`config.mk`:
```
export PLATFORM = asap7
export DESIGN_NAME = seq_detect_fsm
export DESIGN_NICKNAME = d
export VERILOG_FILES = /design/src/rtl/seq_detect_pkg.sv /design/src/rtl/seq_hist_sreg.sv /design/src/rtl/seq_detect_fsm.sv
export SDC_FILE = /design/constraint.sdc
export NUM_CORES = 1
export LEC_CHECK = 0
export BUFFER_PORTS_ARGS = -buffer_cell BUFx2_ASAP7_75t_R
export CAP_MARGIN = 20
export CORE_ASPECT_RATIO = 0.7
export CORE_MARGIN = 2
export CORE_UTILIZATION = 58
export CORNER = TC
export DETAILED_ROUTE_END_ITERATION = 10
export HOLD_SLACK_MARGIN = 6.0
export PLACE_DENSITY = 0.85
export SKIP_CTS_REPAIR_TIMING = 1
export SYNTH_ARGS = -nofsm -noshare
export SYNTH_HDL_FRONTEND = slang
export SYNTH_SLANG_ARGS = --single-unit
```
`constraint.sdc`:
```
# times in ps, capacitances in fF
create_clock -name clk_i -period 520 [get_ports clk_i]
set_input_delay 52 -clock clk_i [delete_from_list [all_inputs] [get_ports clk_i]]
set_output_delay 52 -clock clk_i [all_outputs]
set_load 2 [all_outputs]
```
`src/rtl/seq_detect_pkg.sv`:
```
// Shared types and constants for the serial sequence detector.
package seq_detect_pkg;

  typedef enum logic [1:0] {
    StIdle  = 2'd0,
    StFill  = 2'd1,
    StArmed = 2'd2
  } state_e;

  localparam logic [7:0] HitMax = 8'd255;

endpackage

```
`src/rtl/seq_hist_sreg.sv`:
```
// History shift register with fill counter; clear-then-accept when clear and enable coincide.
module seq_hist_sreg #(
  parameter int unsigned PAT_W = 4
) (
  input  logic                         clk_i,
  input  logic                         rst_ni,
  input  logic                         clr_i,
  input  logic                         en_i,
  input  logic                         flush_i,
  input  logic                         x_i,
  output logic [PAT_W-1:0]             hist_n_o,
  output logic [$clog2(PAT_W+1)-1:0]   fill_n_o,
  output logic [PAT_W-1:0]             hist_o,
  output logic [$clog2(PAT_W+1)-1:0]   fill_o
);

  localparam int unsigned FillW = $clog2(PAT_W + 1);
  localparam logic [FillW-1:0] FillMax = FillW'(PAT_W);

  logic [PAT_W-1:0] hist_q, hist_d, hist_base;
  logic [FillW-1:0] fill_q, fill_d, fill_base;

  // Candidate history/fill if the current bit were accepted.
  always_comb begin
    hist_base = clr_i ? '0 : hist_q;
    fill_base = clr_i ? '0 : fill_q;
    hist_n_o  = {hist_base[PAT_W-2:0], x_i};
    fill_n_o  = (fill_base == FillMax) ? FillMax : fill_base + FillW'(1);
  end

  always_comb begin
    hist_d = hist_q;
    fill_d = fill_q;
    if (en_i) begin
      hist_d = flush_i ? '0 : hist_n_o;
      fill_d = flush_i ? '0 : fill_n_o;
    end else if (clr_i) begin
      hist_d = '0;
      fill_d = '0;
    end
  end

  always_ff @(posedge clk_i or negedge rst_ni) begin
    if (!rst_ni) begin
      hist_q <= '0;
      fill_q <= '0;
    end else begin
      hist_q <= hist_d;
      fill_q <= fill_d;
    end
  end

  assign hist_o = hist_q;
  assign fill_o = fill_q;

endmodule

```
`src/rtl/seq_detect_fsm.sv`:
```
// Strobed serial pattern detector with registered match flag, sticky found flag and hit counter.
module seq_detect_fsm
  import seq_detect_pkg::*;
#(
  parameter int unsigned      PAT_W   = 4,
  parameter logic [PAT_W-1:0] PATTERN = 4'b1011,
  parameter bit               OVERLAP = 1'b1
) (
  input  logic                       clk_i,
  input  logic                       rst_ni,
  input  logic                       en_i,
  input  logic                       frame_start_i,
  input  logic                       x_i,
  output logic                       z_o,
  output logic                       z_pulse_o,
  output logic                       found_o,
  output logic [7:0]                 hit_cnt_o,
  output logic [$clog2(PAT_W+1)-1:0] fill_o,
  output logic [1:0]                 state_o
);

  localparam int unsigned FillW = $clog2(PAT_W + 1);
  localparam logic [FillW-1:0] FillMax = FillW'(PAT_W);

  state_e           state_q, state_d;
  logic [PAT_W-1:0] hist_n, hist;
  logic [FillW-1:0] fill_n;
  logic             match, flush;
  logic             z_q, z_d, z_pulse_q, z_pulse_d, found_q, found_d;
  logic [7:0]       hit_cnt_q, hit_cnt_d;

  seq_hist_sreg #(
    .PAT_W (PAT_W)
  ) u_hist (
    .clk_i    (clk_i),
    .rst_ni   (rst_ni),
    .clr_i    (frame_start_i),
    .en_i     (en_i),
    .flush_i  (flush),
    .x_i      (x_i),
    .hist_n_o (hist_n),
    .fill_n_o (fill_n),
    .hist_o   (hist),
    .fill_o   (fill_o)
  );

  assign match = en_i && (fill_n == FillMax) && (hist_n == PATTERN);
  assign flush = match && !OVERLAP;

  always_ff @(posedge clk_i or negedge rst_ni) begin
    if (!rst_ni) begin
      state_q <= StIdle;
    end else begin
      state_q <= state_d;
    end
  end

  always_comb begin
    state_d = state_q;
    case (state_q)
      StIdle, StFill, StArmed: begin
        if (en_i) begin
          if (flush) begin
            state_d = StIdle;
          end else if (fill_n == FillMax) begin
            state_d = StArmed;
          end else begin
            state_d = StFill;
          end
        end else if (frame_start_i) begin
          state_d = StIdle;
        end
      end
      default: state_d = StIdle;
    endcase
  end

  // frame_start outranks a same-cycle match for found, but never blocks the count.
  always_comb begin
    z_d       = z_q;
    z_pulse_d = 1'b0;
    found_d   = found_q;
    hit_cnt_d = hit_cnt_q;
    if (en_i) begin
      z_d       = match;
      z_pulse_d = match;
    end else if (frame_start_i) begin
      z_d = 1'b0;
    end
    if (frame_start_i) begin
      found_d = 1'b0;
    end else if (match) begin
      found_d = 1'b1;
    end
    if (match && (hit_cnt_q != HitMax)) begin
      hit_cnt_d = hit_cnt_q + 8'd1;
    end
  end

  always_ff @(posedge clk_i or negedge rst_ni) begin
    if (!rst_ni) begin
      z_q       <= 1'b0;
      z_pulse_q <= 1'b0;
      found_q   <= 1'b0;
      hit_cnt_q <= '0;
    end else begin
      z_q       <= z_d;
      z_pulse_q <= z_pulse_d;
      found_q   <= found_d;
      hit_cnt_q <= hit_cnt_d;
    end
  end

  assign z_o       = z_q;
  assign z_pulse_o = z_pulse_q;
  assign found_o   = found_q;
  assign hit_cnt_o = hit_cnt_q;
  assign state_o   = state_q;

  logic unused_hist;
  assign unused_hist = ^hist;

endmodule

```
==> results of run 1 <==
==> area by class of cell <==
cell class	instances	share of cell area (%)
inverter	20	5.22
tie	19	4.96
sequential	19	43.0
clock buffer	4	1.74
multi-input combinational	49	31.5
tap	28	4.87
timing repair buffer	20	8.70
==> cells by family (layout without fill, tap and decap cells) <==
| family | after synthesis | after routing |
|---|---|---|
| other | 1 | 19 |
| xor gates and xnor gates | 6 | 6 |
| DFF | 19 | 19 |
| buffers and inverters | 23 | 44 |
| and+or+nand+nor | 24 | 24 |
| AOI/OAI and AO/OA | 19 | 19 |
==> flip-flops by register name (all words and copies together) (netlist names) <==
name and cells:
z_pulse_o 1, state_o 2, z_o 1, hit_cnt_o 8, u_hist.hist_o 3, found_o 1, u_hist.fill_o 3
==> cells in the final DEF (no fill, tap or decap), types with 2 or more instances in the layout <==
cell type	n
AND4x1	2
DFFASRHQNx1	19
AND2x2	2
OA211x2	2
AND3x1	3
XNOR2x2	5
OA21x2	6
AOI21x1	4
NOR2x1	3
OR3x1	5
NAND2x1	5
AO21x1	4
INVx1	20
TIEHIx1	19
BUFx2	24
==> synthesized netlist by cell type <==
master       instances  area [µm²]
DFFASRHQNx1         19        7.20
AO22x1               1       0.131
XNOR2x2              5       0.802
NAND2x1              5       0.437
INVx1               20       0.875
OA21x2               6       0.612
AND2x2               2       0.175
AOI21x1              4       0.467
AND5x1               1       0.117
NOR2x1               3       0.262
AO21x1               4       0.350
NOR3x1               1       0.160
TIEHIx1              1      0.0437
AND3x1               3       0.262
OA211x2              2       0.233
BUFx6f               2       0.292
XNOR2x1              1       0.175
OAI21x1              1       0.117
AO32x1               1       0.117
OR4x1                1       0.102
OR3x1                5       0.437
AND4x1               2       0.204
OR5x1                1       0.117
BUFx2                1      0.0729
==> layer usage <==
layer	vias to the layer above	global-route usage, %
M1	355	-
M2	458	7.64
M3	80	6.96
M4	16	2.22
M5	0	1.13
M6	0	0
M7	-	0
==> worst register-to-register path, stage by stage, from the launching register on <==
cell	delay [ps]
DFFASRHQNx1	73
INVx1	24
OR3x1	41
AOI21x1	44
AND5x1	53
XNOR2x2	25
==> worst min-delay path by stage <==
| stage | start | endpoint | slack [ps] | depth (start not counted) |
|---|---|---|---|---|
| 6_report | rst_ni | hit_cnt_o[1] | 9 | 1 |
| 5_1_grt | rst_ni | hit_cnt_o[1] | 8 | 1 |
| 4_1_cts | rst_ni | hit_cnt_o[1] | 10 | 1 |
| 3_5_place_dp | hit_cnt_o[4] | hit_cnt_o[4] | 64 | 1 |
| 3_3_place_gp | hit_cnt_o[4] | hit_cnt_o[4] | 62 | 1 |
| 2_1_floorplan | rst_ni | found_o | 31 | 0 |
==> power by group through the flow <==
stage	combinational (mW)	clock, mW	sequential, mW
after global routing	0.0108	0.0218	0.0332
after global placement	0.0101	0	0.0341
after detailed placement	0.0102	0	0.0342
after CTS	0.0102	0.0201	0.0332
after floorplan	0.00771	0	0.0340
final	0.0102	0.0200	0.0331
==> stage by stage <==
step	power [mW]	util, %	cells	hold slack, ps	area [µm²]
after floorplan	0.0417	-	110	30.8	14.6
after global placement	0.0442	76.1	155	62.2	16.5
after detailed placement	0.0444	76.1	155	64.0	16.5
after CTS	0.0635	77.4	159	9.93	16.8
after global routing	0.0658	77.4	159	7.78	16.8
final	0.0632	77.4	159	9.19	16.8
==> impl_metrics.env, run 1 <==
export IMPL_tns_ps=0
export IMPL_yosysWarnings=1
export IMPL_synthXorXnorAreaFrac_pct=7.10
export IMPL_worst_pin_slew_ps=79.5
export IMPL_status="complete, no violations"
export IMPL_hold_viol=0
export IMPL_dieArea_um2=79.3
export IMPL_nFillCells=118
export IMPL_switching_share_pct=30.6
export IMPL_critPathTopFamily="simple AND/OR/NAND/NOR gates"
export IMPL_htree_levels=1
export IMPL_clockRootBuffer="BUFx2"
export IMPL_intPower_mw=0.0439
export IMPL_core_area_um2=21.6
export IMPL_p_seq_share_pct=52.4
export IMPL_routed_wl_um=228
export IMPL_die_x_um=9.82
export IMPL_dp_hpwl_um=195
export IMPL_worstSetupEndpoint="hit_cnt_o[5]"
export IMPL_grt_pass1_wl_um=372
export IMPL_worst_setup_path_type="reg -> reg"
export IMPL_power_leakage_nw=12.0
export IMPL_viasPerCell=5.72
export IMPL_ir_worst_vdd_v=0.00192
export IMPL_clock_latency_ps=45
export IMPL_ios=21
export IMPL_grtUsageTotal_pct=3.67
export IMPL_required_ps=552
export IMPL_r2r_setup_slack_ps=248
export IMPL_reg2reg_to="hit_cnt_o[5]"
export IMPL_vias=909
export IMPL_clockPowerShare_pct=31.6
export IMPL_cts_tree="done"
export IMPL_synth_compound_area_share_pct=14.7
export IMPL_diodes=0
export IMPL_synth_comb_area_leader="simple AND/OR/NAND/NOR gates"
export IMPL_fmax_mhz=3680
export IMPL_drc_errors=0
export IMPL_nets=137
export IMPL_syn_area_per_cell_um2=0.150
export IMPL_rows=14
export IMPL_crit_slowest_cell="DFFASRHQNx1"
export IMPL_comb_power_share_pct=16.1
export IMPL_start_util_pct=63.6
export IMPL_drtAntennaViolNets=0
export IMPL_ys_ff_latch=19
export IMPL_yosys_area_share_simple_pct=16.5
export IMPL_multiInputGateArea_um2=5.28
export IMPL_place_ws_ps=233
export IMPL_critPathLaunch="u_hist.fill_o[0]"
export IMPL_m2_length_um=83
export IMPL_wl_per_cell_um=1.43
export IMPL_grt_pass1_vias=822
export IMPL_critPathMaxStageDelay_ps=73
export IMPL_cp_end_kind="flip-flop"
export IMPL_finalCritPeriodShare_pct=52.2
export IMPL_setup_ws_ps=248
export IMPL_die_h_um=8.08
export IMPL_p_switching_mw=0.0194
export IMPL_synth_adder_area_share_pct=0
export IMPL_fin_crit_ps=272
export IMPL_setup_violations=0
export IMPL_seqCellArea_um2=7.20
export IMPL_drive_above_1_share_pct=29.8
export IMPL_numCtsBuffers=3
export IMPL_fin_worst_skew_ps=4.39
export IMPL_io_buffers=20
export IMPL_max_cap_violations=0
export IMPL_r2r_cells=5
export IMPL_synthToLayoutAreaGrowth_pct=21.7
export IMPL_cp_data_arrival_time_ps=303
export IMPL_post_synth_num_cell_types=24
export IMPL_path_max_fanout=11
export IMPL_place_gp_congestion=0.513
export IMPL_cp_start_kind="flip-flop"
export IMPL_grt_overflow_total=0
export IMPL_drt_pass1_iterations=2
export IMPL_cts_num_sinks=19
export IMPL_worst_slew_margin_rel_pct=75.2
export IMPL_hold_class="in -> async"
export IMPL_seq_area_frac_synth_pct=52.3
export IMPL_wl_m3_um=107
export IMPL_critical_path_cell_chain="INVx1 -> OR3x1 -> AOI21x1 -> AND5x1 -> XNOR2x2"
export IMPL_rsz0062_at_grt="no"
export IMPL_syn_inst=92
export IMPL_wl_m4_um=29
export IMPL_clkSlewWorstSetupHoldPaths_ps=31
export IMPL_initialDrtViolationCount=20
export IMPL_drv_slew=0
export IMPL_cp_buffers_inverters=1
export IMPL_cp_depth=5
export IMPL_highest_layer="M5"
export IMPL_grt_max_degree=20
export IMPL_reg2reg_from="u_hist.fill_o[0]"
export IMPL_syn_area_um2=13.8
export IMPL_cellPowerDensity_nw_per_um2=3780
export IMPL_cts_buffer_depth=2
(Power assumes the default switching activity.)
==> run 2, diff against run 1 <==
- CORE_UTILIZATION: 58 -> 49
- PLACE_DENSITY: 0.85 -> 0.77
- clock period: 520 -> 240 ps (I/O delays scaled with it)
==> impl_metrics.env, run 2 (synthesized netlist as in run 1, its figures left out) <==
export IMPL_grt_overflow_total=0
export IMPL_power_leakage_nw=14.9
export IMPL_place_gp_congestion=0.502
export IMPL_start_util_pct=54.3
export IMPL_viasPerCell=5.61
export IMPL_fin_worst_skew_ps=3.51
export IMPL_clock_latency_ps=45
export IMPL_status="finished, violations left"
export IMPL_m2_length_um=96
export IMPL_cp_data_arrival_time_ps=273
export IMPL_grt_pass1_vias=944
export IMPL_vias=1010
export IMPL_drtAntennaViolNets=0
export IMPL_required_ps=270
export IMPL_reg2reg_from="u_hist.fill_o[1]"
export IMPL_worst_setup_path_type="reg -> reg"
export IMPL_dpl_cell_area_um2=17.8
export IMPL_hold_class="in -> async"
export IMPL_initialDrtViolationCount=15
export IMPL_die_x_um=10.3
export IMPL_numCtsBuffers=3
export IMPL_cellPowerDensity_nw_per_um2=7750
export IMPL_grt_pass1_wl_um=435
export IMPL_drive_above_1_share_pct=40.7
export IMPL_diodes=0
export IMPL_final_cell_mix="28 x BUFx2, 19 x DFFASRHQNx1, 19 x TIEHIx1, 17 x INVx1, 15 x BUFx3"
export IMPL_wl_m4_um=29
export IMPL_clkSlewWorstSetupHoldPaths_ps=31
export IMPL_finalCritPeriodShare_pct=101
export IMPL_fin_crit_ps=243
export IMPL_total_power_mw=0.143
export IMPL_routed_wl_um=268
export IMPL_max_cap_violations=0
export IMPL_worst_slew_margin_rel_pct=74.7
export IMPL_grt_max_degree=20
export IMPL_fmax_mhz=4110
export IMPL_clockRootBuffer="BUFx2"
export IMPL_nets=156
export IMPL_r2r_cells=6
export IMPL_ios=21
export IMPL_setup_violations=2
export IMPL_layout_commonest_cell="BUFx2"
export IMPL_cp_end_kind="flip-flop"
export IMPL_cts_tree="done"
export IMPL_worstSetupEndpoint="hit_cnt_o[1]"
export IMPL_path_max_fanout=5
export IMPL_setup_ws_ps=-3.13
export IMPL_worst_pin_slew_ps=81.0
export IMPL_core_area_um2=25.4
export IMPL_dieArea_um2=87.2
export IMPL_final_area_um2=18.5
export IMPL_wl_m3_um=127
export IMPL_rows=15
export IMPL_grtUsageTotal_pct=3.91
export IMPL_htree_levels=1
export IMPL_hold_viol=0
export IMPL_r2r_setup_slack_ps=-3
export IMPL_dp_hpwl_um=227
export IMPL_cp_start_kind="flip-flop"
export IMPL_cts_buffer_depth=2
export IMPL_cts_num_sinks=19
export IMPL_synthToLayoutAreaGrowth_pct=34.1
export IMPL_io_buffers=20
export IMPL_wl_per_cell_um=1.49
export IMPL_failed_checks="setup timing"
export IMPL_drt_pass1_iterations=2
export IMPL_drv_slew=0
export IMPL_largest_register_ffs=8
export IMPL_ir_worst_vdd_v=0.00210
export IMPL_die_h_um=8.43
export IMPL_highest_layer="M5"
export IMPL_reg2reg_to="hit_cnt_o[1]"
export IMPL_critPathLaunch="u_hist.fill_o[1]"
export IMPL_rsz0062_at_grt="yes"
export IMPL_drc_errors=0
run 2: cell types whose count changed in the layout (fill, tap and decap cells not counted), sizes merged:
cell	change
BUF	+19
run 2: worst min-delay path by stage:
stage                       end  depth (start not counted)  startpoint
2_1_floorplan           found_o                          0      rst_ni
3_3_place_gp       hit_cnt_o[7]                          1      rst_ni
3_5_place_dp       hit_cnt_o[7]                          1      rst_ni
4_1_cts            hit_cnt_o[7]                          1      rst_ni
5_1_grt        u_hist.hist_o[0]                          3         x_i
6_report           hit_cnt_o[6]                          3      rst_ni
run 2: stage by stage:
step / instances / util, % / setup TNS (ps) / setup WS, ps / hold WS (ps)
final: 180 / 72.8 / -4.92 / -3.13 / 12.2
after global placement: 171 / 70.1 / 0 / 2.18 / 37.9
after floorplan: 110 / - / -6.17 / -6.17 / 2.84
after CTS: 175 / 71.3 / -8.93 / -4.67 / -18.0
after detailed placement: 171 / 70.1 / -2.74 / -2.33 / 38.1
after global routing: 180 / 72.8 / -22.1 / -7.91 / 10.6
run 2: metal layers:
layer / track usage, % / vias to the layer above
M5: 1.39 / 0
M6: 0 / 0
M1: - / 391
M2: 7.91 / 540
M3: 7.55 / 63
M4: 2.22 / 16
M7: 0 / -
run 2: area by class of cell:
type,instances,area [µm²]
tie,19,0.831
tap,30,0.875
timing repair buffer,39,3.06
sequential,19,7.20
multi-input combinational,49,5.28
clock buffer,4,0.292
inverter,20,0.919
fill,137,6.91
run 2: where the power goes:
group | leakage [nW] | internal, mW | switching (mW) | total [mW]
logic | 11.4 | 0.0123 | 0.0146 | 0.0269
registers | 3.23 | 0.0691 | 0.00273 | 0.0718
clock network | 0.273 | 0.0170 | 0.0274 | 0.0444
run 2: critical path, cell delays in order (launching register included):
cell and delay (ps):
DFFASRHQNx1 73, INVx2 13, OR3x1 37, AOI21x1 26
BUFx3 28, AND3x1 27, XNOR2x2 23
==> run 3, diff against run 2 <==
- ABC_AREA: default -> 1
- CORE_UTILIZATION: 49 -> 51
- MAX_ROUTING_LAYER: default -> M5
- PLACE_DENSITY: 0.77 -> 0.78
==> impl_metrics.env, run 3 <==
export IMPL_drtAntennaViolNets=0
export IMPL_rows=17
export IMPL_post_synth_num_cell_types=22
export IMPL_wl_m4_um=38
export IMPL_cp_start_kind="flip-flop"
export IMPL_worst_pin_slew_ps=84.9
export IMPL_wl_m3_um=158
export IMPL_critPathLaunch="u_hist.fill_o[0]"
export IMPL_ys_top_cells_by_area="DFFASRHQNx1 42%, NAND3x1 8.5%, OAI21x1 6.9%, XOR2x2 6.6%, NAND2x1 6.2%"
export IMPL_htree_levels=1
export IMPL_drt_pass1_iterations=2
export IMPL_grt_pass1_wl_um=536
export IMPL_hp_start="x_i"
export IMPL_cp_data_arrival_time_ps=292
export IMPL_critPathMaxStageDelay_ps=72
export IMPL_syn_inst=116
export IMPL_wl_per_cell_um=1.59
export IMPL_setup_violations=8
export IMPL_die_x_um=10.9
export IMPL_clockRootBuffer="BUFx2"
export IMPL_clkSlewWorstSetupHoldPaths_ps=32
export IMPL_power_leakage_nw=17.7
export IMPL_largest_register_ffs=8
export IMPL_fin_hold_ws_ps=10.7
export IMPL_final_cells=211
export IMPL_syn_area_um2=17.0
export IMPL_failed_checks="setup timing"
export IMPL_worst_slew_margin_rel_pct=73.5
export IMPL_path_max_fanout=6
export IMPL_async_reset_ff_share_pct=100
export IMPL_max_cap_violations=0
export IMPL_reg2reg_from="u_hist.fill_o[0]"
export IMPL_ys_ff_latch=19
export IMPL_grt_overflow_total=0
export IMPL_numCtsBuffers=3
export IMPL_reg2reg_to="hit_cnt_o[1]"
export IMPL_setup_ws_ps=-6.36
export IMPL_r2r_cells=7
export IMPL_r2r_setup_slack_ps=-6
export IMPL_grt_max_degree=20
export IMPL_total_power_mw=0.139
export IMPL_cts_buffer_depth=2
export IMPL_place_ws_ps=-5.32
export IMPL_start_util_pct=54.3
export IMPL_synthToLayoutAreaGrowth_pct=31.4
export IMPL_core_area_um2=31.2
export IMPL_nFillCells=150
export IMPL_layout_commonest_cell="BUFx2"
export IMPL_final_area_um2=22.3
export IMPL_cp_end_kind="flip-flop"
export IMPL_fmax_mhz=4060
export IMPL_ir_worst_vdd_v=0.00227
export IMPL_utilization_pct=71.4
export IMPL_drv_slew=0
export IMPL_crit_slowest_cell="DFFASRHQNx1"
export IMPL_tns_ps=-32.1
export IMPL_place_gp_congestion=0.604
export IMPL_initialDrtViolationCount=29
export IMPL_cts_tree="done"
export IMPL_cellPowerDensity_nw_per_um2=6240
export IMPL_yosys_most_used_dff="DFFASRHQNx1"
export IMPL_yosysWarnings=1
export IMPL_synth_most_common_cell="DFFASRHQNx1"
export IMPL_cts_num_sinks=19
export IMPL_hold_viol=0
export IMPL_required_ps=286
export IMPL_critical_path_cell_chain="NOR2x2 -> NAND2x2 -> NOR2x1 -> OAI21x1 -> NOR2x2 -> NAND3x1 -> NAND2x1"
export IMPL_placed_cells=199
export IMPL_status="finished, violations left"
export IMPL_drc_errors=0
export IMPL_yosys_top_cells_count="19 x DFFASRHQNx1, 17 x INVx1, 12 x NAND2x1, 11 x NOR2x1, 10 x OAI21x1"
export IMPL_clock_latency_ps=46
export IMPL_fin_worst_skew_ps=3.73
export IMPL_seq_area_frac_synth_pct=42.4
export IMPL_dieArea_um2=96.2
export IMPL_nets=183
export IMPL_io_buffers=20
export IMPL_vias=1239
export IMPL_dp_hpwl_um=263
export IMPL_hold_depth=3
export IMPL_routed_wl_um=336
export IMPL_diodes=0
export IMPL_ios=21
export IMPL_viasPerCell=5.87
export IMPL_hold_path_end="u_hist.hist_o[0]"
export IMPL_m2_length_um=126
export IMPL_syn_area_per_cell_um2=0.146
export IMPL_synth_top_area_share_pct=42.4
export IMPL_finalCritPeriodShare_pct=103
export IMPL_yosys_area_top_type="DFFASRHQNx1"
export IMPL_worst_setup_path_type="reg -> reg"
export IMPL_hold_class="in -> reg"
export IMPL_rsz0062_at_grt="yes"
export IMPL_drive_above_1_share_pct=37.3
export IMPL_die_h_um=8.83
export IMPL_fin_crit_ps=246
export IMPL_dpl_cell_area_um2=21.2
export IMPL_grtUsageTotal_pct=5.48
export IMPL_grt_pass1_vias=1166
export IMPL_final_cell_mix="27 x BUFx2, 19 x DFFASRHQNx1, 19 x TIEHIx1, 17 x INVx1, 15 x BUFx3"
export IMPL_cpMostUsedCell="NOR2x2"
run 3: changes by cell type after synthesis, sizes merged, moves of 5 or more:
cell   previous run  this run
NAND3             0         9
OA21              6         1
NAND2             5        14
XNOR2             6         1
NOR2              3        13
XOR2              0         7
OAI21             1        10
run 3: cell families after synthesis:
logic type / count (synthesis) / share of synthesized area (%)
flip-flops: 19 / 42.4
AND/OR/NAND/NOR: 41 / 26.9
XOR/XNOR: 8 / 7.56
AO/OA/AOI/OAI: 24 / 15.9
buffers and inverters: 23 / 6.96
other: 1 / 0.258
run 3: layout make-up:
cell class,count,area [µm²],share of cell area (%)
Multi-Input combinational cell,74,8.81,39.5
Sequential cell,19,7.20,32.3
Timing Repair Buffer,39,3.13,14.1
Inverter,22,1.04,4.64
Tap cell,34,0.991,4.45
Tie cell,19,0.831,3.73
Clock buffer,4,0.292,1.31
run 3: metal layers:
metal	vias up	track usage, %	part of all wire [%]
M7	-	-	0
M6	0	-	0
M5	0	1.09	3.6
M4	17	2.33	11
M3	78	8.07	47
M2	676	9.00	38
M1	468	-	-
run 3: where the power goes:
group	total (mW)	internal (mW)	switching (mW)	leakage, nW
logic	0.0307	0.0123	0.0183	14.6
clock network	0.0459	0.0170	0.0289	0.273
registers	0.0625	0.0601	0.00234	2.86
run 3: critical path: cells and delay by family, from the launching register on:
family           cells  cell delay (ps)
AND/OR/NAND/NOR      6              138
AO/OA/AOI/OAI        1               32
flip-flops           1               72
run 3: how the worst max path moves through the flow:
stage / to / slack, ps / depth (start not counted)
after floorplan: hit_cnt_o[0] / 0.07 / 6
after global placement: hit_cnt_o[4] / -0.1 / 6
after detailed placement: hit_cnt_o[4] / -5 / 6
after CTS: hit_cnt_o[4] / -8 / 6
after global routing: hit_cnt_o[1] / -15 / 7
final: hit_cnt_o[1] / -6 / 7
